### src/rtl/key_frame_pkg.sv
// Shared constants and types for the key-frame UART parser.
// Frame: SYNC, CTRL{id,keys}, AUX{rsvd,rst,ready,skill}, CHK.
package key_frame_pkg;

  localparam logic [7:0] SYNC = 8'hA5;
  localparam logic [7:0] SALT = 8'h5A;

  typedef enum logic [1:0] {
    ID_NONE = 2'b00,
    ID_P1   = 2'b01,
    ID_P2   = 2'b10,
    ID_SYS  = 2'b11
  } id_e;

  typedef enum int {
    K_UP    = 0,
    K_DOWN  = 1,
    K_LEFT  = 2,
    K_RIGHT = 3,
    K_FIRE  = 4,
    K_SKILL = 5
  } key_bit_e;

  typedef enum logic [1:0] {
    S_HUNT,
    S_CTRL,
    S_AUX,
    S_CHK
  } state_e;

  typedef struct packed {
    logic [5:0] keys;
    logic [1:0] skill_sel;
    logic       ready;
  } player_t;

  function automatic logic [7:0] frame_chk(
    input logic [7:0] ctrl,
    input logic [7:0] aux
  );
    return ctrl ^ aux ^ SALT;
  endfunction

endpackage

### src/rtl/kfp_hold_timer.sv
// Retriggerable hold timer: expire pulses CYC cycles after the last load.
// Used only when KEY_FRAME_PARSER_TIMEOUT_EN is defined.
module kfp_hold_timer #(
  parameter int unsigned CYC = 100
) (
  input  logic clk,
  input  logic rstn,
  input  logic load,
  output logic expire
);

  localparam int W = (CYC > 1) ? $clog2(CYC) : 1;

  logic [W-1:0] cnt;
  logic         active;

  // a fresh load always wins over a coincident expiry
  assign expire = active && (cnt == '0) && !load;

  always_ff @(posedge clk or negedge rstn) begin
    if (!rstn) begin
      cnt    <= '0;
      active <= 1'b0;
    end else if (load) begin
      cnt    <= W'(CYC - 1);
      active <= 1'b1;
    end else if (active) begin
      if (cnt == '0) active <= 1'b0;
      else           cnt    <= cnt - W'(1);
    end
  end

endmodule

### src/rtl/key_frame_parser.sv
// 4-byte UART key frame parser for two players plus system frames.
// Key timeout enabled by defining KEY_FRAME_PARSER_TIMEOUT_EN.
module key_frame_parser
  import key_frame_pkg::*;
#(
  parameter int unsigned CLK_HZ         = 100000000,
  parameter int unsigned KEY_TIMEOUT_MS = 200,
  parameter int unsigned GAP_CYC        = 50000
) (
  input  logic       clk,
  input  logic       rstn,
  input  logic [7:0] rx_data,
  input  logic       rx_valid,
  output logic [5:0] p1_keys,
  output logic [1:0] p1_skill_sel,
  output logic       p1_ready,
  output logic [5:0] p2_keys,
  output logic [1:0] p2_skill_sel,
  output logic       p2_ready,
  output logic       game_reset,
  output logic       frame_err
);

  localparam int GW = $clog2(GAP_CYC + 1);

  state_e      state;
  state_e      cur;
  logic [7:0]  ctrl_q;
  logic [7:0]  aux_q;
  logic [GW-1:0] gap_cnt;
  player_t     p1_q;
  player_t     p2_q;
  player_t     upd;
  id_e         id;
  logic        gap_exp;
  logic        frame_ok;
  logic        accept;
  logic        t1_exp;
  logic        t2_exp;

  // an expiring gap is seen as HUNT so a byte in that cycle is not lost
  assign gap_exp = (state != S_HUNT) && (gap_cnt == GW'(GAP_CYC));
  assign cur     = gap_exp ? S_HUNT : state;

  assign id       = id_e'(ctrl_q[7:6]);
  assign frame_ok = (rx_data == frame_chk(ctrl_q, aux_q))
                 && (id != ID_NONE)
                 && (aux_q[7:4] == 4'h0);
  assign accept   = rx_valid && (cur == S_CHK) && frame_ok;

  assign upd = '{keys:      ctrl_q[5:0],
                 skill_sel: aux_q[1:0],
                 ready:     aux_q[2]};

`ifdef KEY_FRAME_PARSER_TIMEOUT_EN
  localparam int unsigned HOLD_CYC = CLK_HZ / 1000 * KEY_TIMEOUT_MS;

  kfp_hold_timer #(.CYC(HOLD_CYC)) u_p1_timer (
    .clk    (clk),
    .rstn   (rstn),
    .load   (accept && (id == ID_P1)),
    .expire (t1_exp)
  );

  kfp_hold_timer #(.CYC(HOLD_CYC)) u_p2_timer (
    .clk    (clk),
    .rstn   (rstn),
    .load   (accept && (id == ID_P2)),
    .expire (t2_exp)
  );
`else
  logic unused_cfg;
  assign unused_cfg = ^{CLK_HZ, KEY_TIMEOUT_MS};
  assign t1_exp = 1'b0;
  assign t2_exp = 1'b0;
`endif

  always_ff @(posedge clk or negedge rstn) begin
    if (!rstn) begin
      state      <= S_HUNT;
      ctrl_q     <= '0;
      aux_q      <= '0;
      gap_cnt    <= '0;
      p1_q       <= '0;
      p2_q       <= '0;
      game_reset <= 1'b0;
      frame_err  <= 1'b0;
    end else begin
      game_reset <= 1'b0;
      frame_err  <= gap_exp;
      if (rx_valid || cur == S_HUNT) gap_cnt <= '0;
      else                           gap_cnt <= gap_cnt + GW'(1);
      if (t1_exp) p1_q.keys <= '0;
      if (t2_exp) p2_q.keys <= '0;
      if (rx_valid) begin
        unique case (cur)
          S_HUNT: state <= (rx_data == SYNC) ? S_CTRL : S_HUNT;
          S_CTRL: begin
            ctrl_q <= rx_data;
            state  <= S_AUX;
          end
          S_AUX: begin
            aux_q <= rx_data;
            state <= S_CHK;
          end
          S_CHK: begin
            state <= S_HUNT;
            if (!frame_ok) frame_err <= 1'b1;
            else begin
              unique case (id)
                ID_P1: p1_q <= upd;
                ID_P2: p2_q <= upd;
                ID_SYS: begin
                  if (aux_q[3]) begin
                    game_reset <= 1'b1;
                    p1_q.keys  <= '0;
                    p1_q.ready <= 1'b0;
                    p2_q.keys  <= '0;
                    p2_q.ready <= 1'b0;
                  end
                end
                ID_NONE: ;
              endcase
            end
          end
        endcase
      end else begin
        state <= cur;
      end
    end
  end

  assign p1_keys      = p1_q.keys;
  assign p1_skill_sel = p1_q.skill_sel;
  assign p1_ready     = p1_q.ready;
  assign p2_keys      = p2_q.keys;
  assign p2_skill_sel = p2_q.skill_sel;
  assign p2_ready     = p2_q.ready;

endmodule

### config.mk
export PLATFORM = asap7
export DESIGN_NAME = key_frame_parser
export DESIGN_NICKNAME = d
export VERILOG_FILES = /design/src/rtl/key_frame_pkg.sv /design/src/rtl/kfp_hold_timer.sv /design/src/rtl/key_frame_parser.sv
export SDC_FILE = /design/constraint.sdc
export NUM_CORES = 1
export LEC_CHECK = 0
export BUFFER_PORTS_ARGS = -buffer_cell BUFx2_ASAP7_75t_R
export CORE_ASPECT_RATIO = 0.6
export CORE_MARGIN = 3
export CORE_UTILIZATION = 24
export CORNER = TC
export DETAILED_ROUTE_END_ITERATION = 12
export PLACE_DENSITY = 0.51
export SLEW_MARGIN = 20
export SYNTH_ARGS = -nofsm -noshare
export SYNTH_HDL_FRONTEND = slang
export SYNTH_SLANG_ARGS = --single-unit
### constraint.sdc
# times in ps, capacitances in fF
create_clock -name clk -period 492 [get_ports clk]
set_input_delay 24.6 -clock clk [delete_from_list [all_inputs] [get_ports clk]]
set_output_delay 24.6 -clock clk [all_outputs]
set_load 3 [all_outputs]
==> key figures, run 1 <==
Clock network
  • Num CTS Buffers: 5
  • Root buffer selected by CTS: BUFx4
  • Post-CTS Setup Bufs: 0
  • CTS Hold Bufs: 8
  • H-Tree Depth: 2
  • Worst skew pair latency: 61 ps
  • Clk slew on worst S/H paths: 28 ps
  • Max clock buf depth: 2
  • Clock sink count: between 50 and 60
  • TritonCTS clock tree: built
  • Post-cts resize count: 0

Cells and area
  • Fin area: ~48 sq um
  • Fraction of layout cells with a size suffix above 1: 0.308
  • Most frequent cells in the layout: DFFASRHQNx1 (54), TIEHIx1 (54), BUFx2 (41)
  • Area growth from synthesis to layout: 20.4%
  • Final #Nets: 368
  • Final core area utilization: 0.299
  • Diode count: 0

Route
  • Via count: 2655
  • First-pass detailed-route iteration total: 4
  • DR WL/cell: ~2.0 um
  • Residual DRC: 0
  • ANT nets after route: 0
  • Iter 0 DRT Violations: 76
  • Routed WL: approximately 850 um
  • Vias per cell: 6.19

Setup path
  • CP Data Arrival Time: 421 ps
  • Critical path required time: 533 ps
  • Crit path kind: flip-flop to flip-flop
  • R2R cell count: 6
  • Critical Path Start Type: flip-flop
  • Crit path max fanout: 24
  • Crit path capture type: flip-flop

Die
  • Top Ports: 31
  • Area of the die: 364 sq um
  • Die width: 22.7 um
  • Die Ht: 16.0 um
  • Core Footprint: 162 sq um
  • Row count: 36
  • Starting Density: 0.248

Min path
  • Hold Crit Class: primary input to asynchronous set/reset pin

Synth
  • Netlist Area Pre-Place: 40.2 sq um
  • Synth Instances: 263
  • Syn_area_per_cell: between 0.15 and 0.2 sq um
  • Sequential fraction of the synthesis area: 0.509
  • Ys Warns: 1
  • #FFs+latches synth: 54
  • Netlist cell types: 24

STA
  • RSZ-0062 raised after global routing: false
  • Final setup margin: 112 ps
  • Max Clk Rate: between 2000 and 3000 MHz
  • Final Hold Vio Count: 0
  • Fin crit share: 0.773
  • Hold WS: 2.22 ps
  • Slew @ Worst Pin: 158 ps
  • Tmin final: roughly 380 ps
  • Endpoints failing setup: 0
  • Skew final: 4.82 ps
  • Setup tns final: 0 ps
  • Final Max Tran Viols: 0
  • Slew headroom: 0.507

Pwr
  • Leakage: 34.8 nW
  • VDD IR max: 1.74 mV
  • Power density over cell area: 7810 nW/um^2

Global routing
  • Remaining global-route overflow: 0
  • Vias in the first global route: 2363
  • Tot GR Track Use: 0.0281
  • First-pass GRT wire length: about 1.3 mm
  • Largest net degree at the start of global routing: 55

Place
  • HPWL after detailed placement: roughly 660 um
  • Dpl ws: 112 ps
  • GP Congestion: around 0.51
  • Placed cell areas: ~46 sq um
  • Port buffer count: 30

Status
  • Status: finished clean

Job
  • Max_cap viols: 0
## cells in the mapped netlist (all sizes together)
master,number,share of area
OA211,16,0.046
AND5,5,0.014
AND4,8,0.020
OR3,6,0.013
NOR2,5,0.011
OR5,2,0.0058
OA21,15,0.038
NAND3,1,0.0040
AO21,8,0.017
INV,37,0.040
OR4,5,0.013
XOR2,7,0.028
NAND2,23,0.050
DFFASRHQN,54,0.51
OAI21,5,0.014
BUF,9,0.016
AND2,8,0.019
TIEHI,1,0.0011
OR2,3,0.0065
XNOR2,12,0.048
AOI21,18,0.052
AND3,15,0.033
## layout make-up
class,instances,area [sq um]
repair buffers,43,3.51
fillers,765,114
tie cells,54,2.36
clock buffers,7,0.919
multi-input cells,162,17.5
well taps,72,2.10
inverters,37,1.62
flip-flops and latches,54,20.5
## logic make-up (layout without fill, tap and decap cells)
group,after synthesis,after routing,synth area share
compound gates,62,62,0.168
simple gates,81,81,0.189
buf+inv,46,87,0.0565
xor+xnor,19,19,0.0761
flops,54,54,0.509
other cells,1,54,0.00109
## where the power goes
part           switching, W  total (W)  internal, W  leakage (nW)
Combinational     0.0000592   0.000133    0.0000734          24.2
Sequential        0.0000331   0.000170     0.000137          9.35
Clock             0.0000404  0.0000760    0.0000356          1.21
Total              0.000133   0.000378     0.000245          34.8
## worst max-delay path, cell delays in order (launching register included)
cell and delay (ps):
DFFASRHQNx1 80, XNOR2x2 44, XNOR2x2 28, AND4x1 31, AND4x1 96, NAND2x1 55
AOI21x1 22
## stage by stage
stage,instances,power [W]
4_1_cts,424,0.000379
3_5_place_dp,409,0.000303
2_1_floorplan,316,0.000285
5_1_grt,429,0.000393
6_report,429,0.000378
3_3_place_gp,409,0.000301
## registers in the layout, indices dropped and copies added, names as in the netlist, 2 cells and up
register	flops
gap_cnt	16
aux_q	8
p1_keys	6
state	2
ctrl_q	8
p2_skill_sel	2
p2_keys	6
p1_skill_sel	2
## per-layer routing
layer	track usage	wire, um
M6	0	0
M4	0.00962	56
M2	0.0744	430
M3	0.0436	337
M7	0	0
M5	0.0110	28
## worst paths after layout
| path | startpoint | end | slack, ps |
|---|---|---|---|
| setup / recovery | ctrl_q[0] | p2_keys[0] | 112 |
| max in group asynchronous | rstn | ctrl_q[5] | 436 |
| hold reg to reg | p2_keys[3] | p2_keys[3] | 56 |
| hold / removal | rstn | p2_keys[0] | 2 |
| setup reg to reg | ctrl_q[0] | p2_keys[0] | 112 |
| min in group clk | rx_valid | state[1] | 4 |
(Power assumes the default switching activity.)
==> run 2, diff against run 1 <==
- PLACE_DENSITY: 0.51 -> 0.53
- clock period: 492 -> 330 ps (I/O delays scaled with it)
==> key figures, run 2 (synthesized netlist as in run 1, its figures left out) <==
Status
  • Status: finished clean

Place
  • HPWL after detailed placement: 695 um
  • Port buffer count: 30
  • GP Congestion: 0.521
  • Dpl cells: 434

Global routing
  • Tot GR Track Use: 0.0295
  • Vias in the first global route: 2489
  • First-pass GRT wire length: around 1.4 mm
  • M3 Use GR: 0.0421
  • M4 Use GR: 0.0150
  • Remaining global-route overflow: 0
  • Largest net degree at the start of global routing: 35
  • Grt M2 use: 0.0838
  • Top Usage Layer GRT: M2

Cells and area
  • Sequential cell area: 20.5 sq um
  • Biggest regs: gap_cnt: 16 flops, aux_q: 8 flops, ctrl_q: 8 flops
  • FILL cells: about 750
  • Most frequent cells in the layout: DFFASRHQNx1 (54), TIEHIx1 (54), BUFx2 (53)
  • Post-Layout Cell Count: 465
  • Diode count: 0
  • Top reg by flops: gap_cnt
  • Fraction of layout cells with a size suffix above 1: 0.377
  • Final core area utilization: 0.314
  • Final #Nets: about 400
  • Largest register FFs: 16
  • Area growth from synthesis to layout: 26.6%
  • Area of the multi-input gates: 17.5 sq um

Route
  • Via count: 2892
  • Routed WL: 891 um
  • First-pass detailed-route iteration total: 5
  • DR WL/cell: 1.92 um
  • ANT nets after route: 0
  • Residual DRC: 0
  • Vias per cell: 6.22
  • Iter 0 DRT Violations: 108

STA
  • Final Hold Vio Count: 0
  • Endpoints failing setup: 0
  • Max Clk Rate: 3070 MHz
  • Slew @ Worst Pin: 162 ps
  • Skew final: 3.91 ps
  • Final Max Tran Viols: 0
  • Slew headroom: 0.493
  • Fin crit share: 0.986
  • Tmin final: 326 ps

Die
  • Area of the die: 364 sq um
  • Row count: 36
  • Die width: 22.7 um
  • Top Ports: 31
  • Core Footprint: 162 sq um
  • Die Ht: 16.0 um
  • Starting Density: 0.248

Setup path
  • Reg-to-reg slack, setup: 4 ps
  • R2R cell count: 6
  • Crit path max fanout: 5
  • Critical Path Start Type: flip-flop
  • Crit path to: gap_cnt[13]
  • CP startpoint: gap_cnt[1]
  • Crit path capture type: flip-flop
  • Reg-to-Reg End: gap_cnt[13]
  • Crit path kind: flip-flop to flip-flop
  • Reg2reg start: gap_cnt[1]
  • Critical path required time: 376 ps
  • CP Data Arrival Time: 372 ps

Clock network
  • Clk slew on worst S/H paths: 29 ps
  • Worst skew pair latency: between 50 and 60 ps
  • Num CTS Buffers: 5
  • TritonCTS clock tree: built
  • Clock sink count: 54
  • Root buffer selected by CTS: BUFx4
  • H-Tree Depth: 2
  • Max clock buf depth: 2

Pwr
  • Power density over cell area: 11400 nW/um^2
  • Leakage: 38.8 nW
  • Pwr Total: 0.000583 W
  • VDD IR max: 2.51 mV

Min path
  • Hold Crit Class: primary input to asynchronous set/reset pin

Job
  • Max_cap viols: 0
## run 2: power by group
group	internal, W	leakage (nW)	switching, W
Combinational	0.000138	28.6	0.000113
Clock	0.0000349	0.810	0.0000612
Sequential	0.000203	9.35	0.0000323
Total	0.000376	38.8	0.000207
## run 2: repair_timing
item | CTS | global route
setup buffers | 0 | 2
pin swaps | 0 | 4
endpoints found under the hold margin | 50 | 2
hold buffers | 19 | 2
endpoints found under the setup margin | 2 | 7
resized for setup | 1 | 1
## run 2: critical path: stages, from the launching register on
cell	delay, ps
DFFASRHQNx1	80
OR5x1	53
OR4x1	40
OR5x1	53
OR2x2	33
XOR2x2	34
AND2x2	19
## run 2: metrics by stage
step | setup slack, ps | hold slack, ps | setup TNS [ps] | cell area [sq um]
after floorplan | -9.99 | -4.66 | -16.6 | 42.6
after global placement | 1.71 | 48.7 | 0 | 48.5
after global routing | -0.370 | 12.8 | -0.370 | 51.0
after CTS | 2.41 | 0.145 | 0 | 50.6
after detailed placement | 0.479 | 48.9 | 0 | 48.5
final | 4.49 | 11.2 | 0 | 51.0
## run 2: layer usage
metal | part of all wire | wire [um]
M4 | 0.097 | 86
M5 | 0.015 | 13
M3 | 0.38 | 337
M2 | 0.51 | 454
M7 | 0 | 0
M6 | 0 | 0
## run 2: cell type report
class,count,share of cell area
flip-flops and latches,54,0.402
multi-input cells,162,0.343
clock buffers,7,0.0129
well taps,72,0.0412
clock inverters,1,0.00143
inverters,37,0.0318
tie cells,54,0.0464
repair buffers,78,0.122
## run 2: worst min path at each step
| stage | from | to | slack [ps] |
|---|---|---|---|
| detailed placement | rx_data[1] | ctrl_q[1] | 49 |
| CTS | rx_data[2] | ctrl_q[2] | 0.1 |
| global placement | rx_data[1] | ctrl_q[1] | 49 |
| floorplan | rstn | aux_q[0] | -5 |
| global route | rx_data[7] | aux_q[7] | 13 |
| finish | rstn | p1_keys[2] | 11 |
==> run 3, diff against run 2 <==
- PLACE_DENSITY: 0.53 -> 0.51
- clock period: 330 -> 360 ps (I/O delays scaled with it)
==> key figures, run 3 (synthesized netlist as in run 1, its figures left out) <==
STA
  • Tmin final: 343 ps
  • Final Hold Vio Count: 0
  • RSZ-0062 raised after global routing: false
  • Endpoints failing setup: 0
  • Skew final: 4.07 ps
  • Setup tns final: 0 ps
  • Fin crit share: 0.953
  • Max Clk Rate: 2920 MHz
  • Slew @ Worst Pin: 91.6 ps
  • Final Max Tran Viols: 0
  • Slew headroom: 0.714

Global routing
  • Grt M2 use: 0.0810
  • Largest net degree at the start of global routing: 55
  • Remaining global-route overflow: 0
  • Vias in the first global route: 2438
  • First-pass GRT wire length: 1.36 mm
  • Top Usage Layer GRT: M2
  • Tot GR Track Use: 0.0291
  • M3 Use GR: 0.0427
  • M4 Use GR: 0.0109

Setup path
  • CP max stage delay: 76 ps
  • Crit path kind: flip-flop to flip-flop
  • CP Data Arrival Time: roughly 390 ps
  • Critical Path Start Type: flip-flop
  • Critical path required time: 404 ps
  • Crit-path cells: OR5x1 > OR4x1 > OR5x1 > OR2x2 > XOR2x2 > AND2x2
  • Crit path max fanout: 4
  • Crit-path slowest cell: DFFASRHQNx1
  • Crit path capture type: flip-flop
  • Most frequent CP cell: OR5x1

Place
  • GP Congestion: 0.521
  • HPWL after detailed placement: around 670 um
  • Port buffer count: 30
  • Placed cell areas: 47.1 sq um

Die
  • Area of the die: 364 sq um
  • Top Ports: 31
  • Die Ht: 16.0 um
  • Die width: 22.7 um
  • Starting Density: 0.248
  • Row count: 36
  • Core Footprint: 162 sq um

Clock network
  • Num CTS Buffers: 5
  • Clk slew on worst S/H paths: slightly below 30 ps
  • TritonCTS clock tree: built
  • Root buffer selected by CTS: BUFx4
  • Clock sink count: between 50 and 60
  • Post-cts resize count: 0
  • H-Tree Depth: 2
  • Max clock buf depth: 2
  • Worst skew pair latency: 60 ps
  • CTS Hold Bufs: 16
  • Post-CTS Setup Bufs: 0

Pwr
  • Clk pwr share: 0.182
  • VDD IR max: 2.35 mV
  • Switching part of the total: 0.360
  • P_sw: 0.000187 W
  • Leakage: 37.2 nW
  • Logic pwr share: 0.373
  • Internal Power: ~0.00033 W
  • Seq pwr share: 0.445
  • Pwr Total: 0.000519 W
  • Power density over cell area: 10400 nW/um^2

Route
  • Wire length on M2: 439 um
  • Vias per cell: about 6.3
  • Wire length on M3: approximately 340 um
  • DR WL/cell: 1.97 um
  • Routed WL: approximately 900 um
  • First-pass detailed-route iteration total: 2
  • Iter 0 DRT Violations: 84
  • ANT nets after route: 0
  • Residual DRC: 0
  • Via count: 2839
  • DR WL M4: 83 um

Status
  • Status: finished clean

Cells and area
  • Fin area: 50.1 sq um
  • Area growth from synthesis to layout: 24.6%
  • Diode count: 0
  • Most frequent cells in the layout: DFFASRHQNx1 (54), TIEHIx1 (54), BUFx2 (53)
  • Final #Nets: about 400
  • Biggest regs: gap_cnt: 16 flops, aux_q: 8 flops, ctrl_q: 8 flops
  • Largest register FFs: 16
  • Top reg by flops: gap_cnt
  • Final core area utilization: 0.309
  • Fraction of layout cells with a size suffix above 1: 0.350

Job
  • Max_cap viols: 0

Min path
  • Hold Crit Class: primary input to flip-flop
-- run 3: worst paths after layout --
kind / start / depth (start not counted) / slack (ps) / end
hold reg to reg: p1_keys[2] / 1 / 56 / p1_keys[2]
max in group asynchronous: rstn / 6 / 289 / ctrl_q[6]
hold / removal: rx_valid / 4 / 14 / state[1]
setup reg to reg: gap_cnt[3] / 6 / 17 / gap_cnt[13]
setup / recovery: gap_cnt[3] / 6 / 17 / gap_cnt[13]
min in group asynchronous: rstn / 5 / 15 / p2_skill_sel[0]
-- run 3: stage by stage --
step / hold WS (ps) / std cells / setup WS, ps
5_1_grt: 12.3 / 452 / 8.42
3_3_place_gp: 50.9 / 419 / 24.1
6_report: 13.8 / 452 / 17.1
4_1_cts: 0.00201 / 443 / 16.5
2_1_floorplan: -3.16 / 316 / 6.80
3_5_place_dp: 51.0 / 419 / 23.2
-- run 3: area by class of cell --
type,count,area (sq um)
fillers,779,112
flip-flops and latches,54,20.5
multi-input cells,162,17.5
repair buffers,65,5.29
tie cells,54,2.36
well taps,72,2.10
inverters,37,1.62
clock buffers,6,0.685
clock inverters,2,0.146
-- run 3: worst max-delay path, delay by kind of cell (launching register included) --
kind | cells | cell delay [ps]
xor+xnor | 1 | 34
simple gates | 5 | 216
flops | 1 | 76
-- run 3: layer usage --
metal / vias to the layer above / part of all wire
M6: 0 / 0
M3: 128 / 0.38
M2: 1629 / 0.49
M7: - / 0
M4: 18 / 0.093
M5: 0 / 0.033
M1: 1064 / -
-- run 3: power by group through the flow --
stage | logic [W] | registers (W) | clock network [W]
6_report | 0.000194 | 0.000231 | 0.0000944
5_1_grt | 0.000204 | 0.000234 | 0.000102
4_1_cts | 0.000191 | 0.000231 | 0.0000964
3_5_place_dp | 0.000187 | 0.000236 | 0
3_3_place_gp | 0.000186 | 0.000236 | 0
2_1_floorplan | 0.000166 | 0.000224 | 0
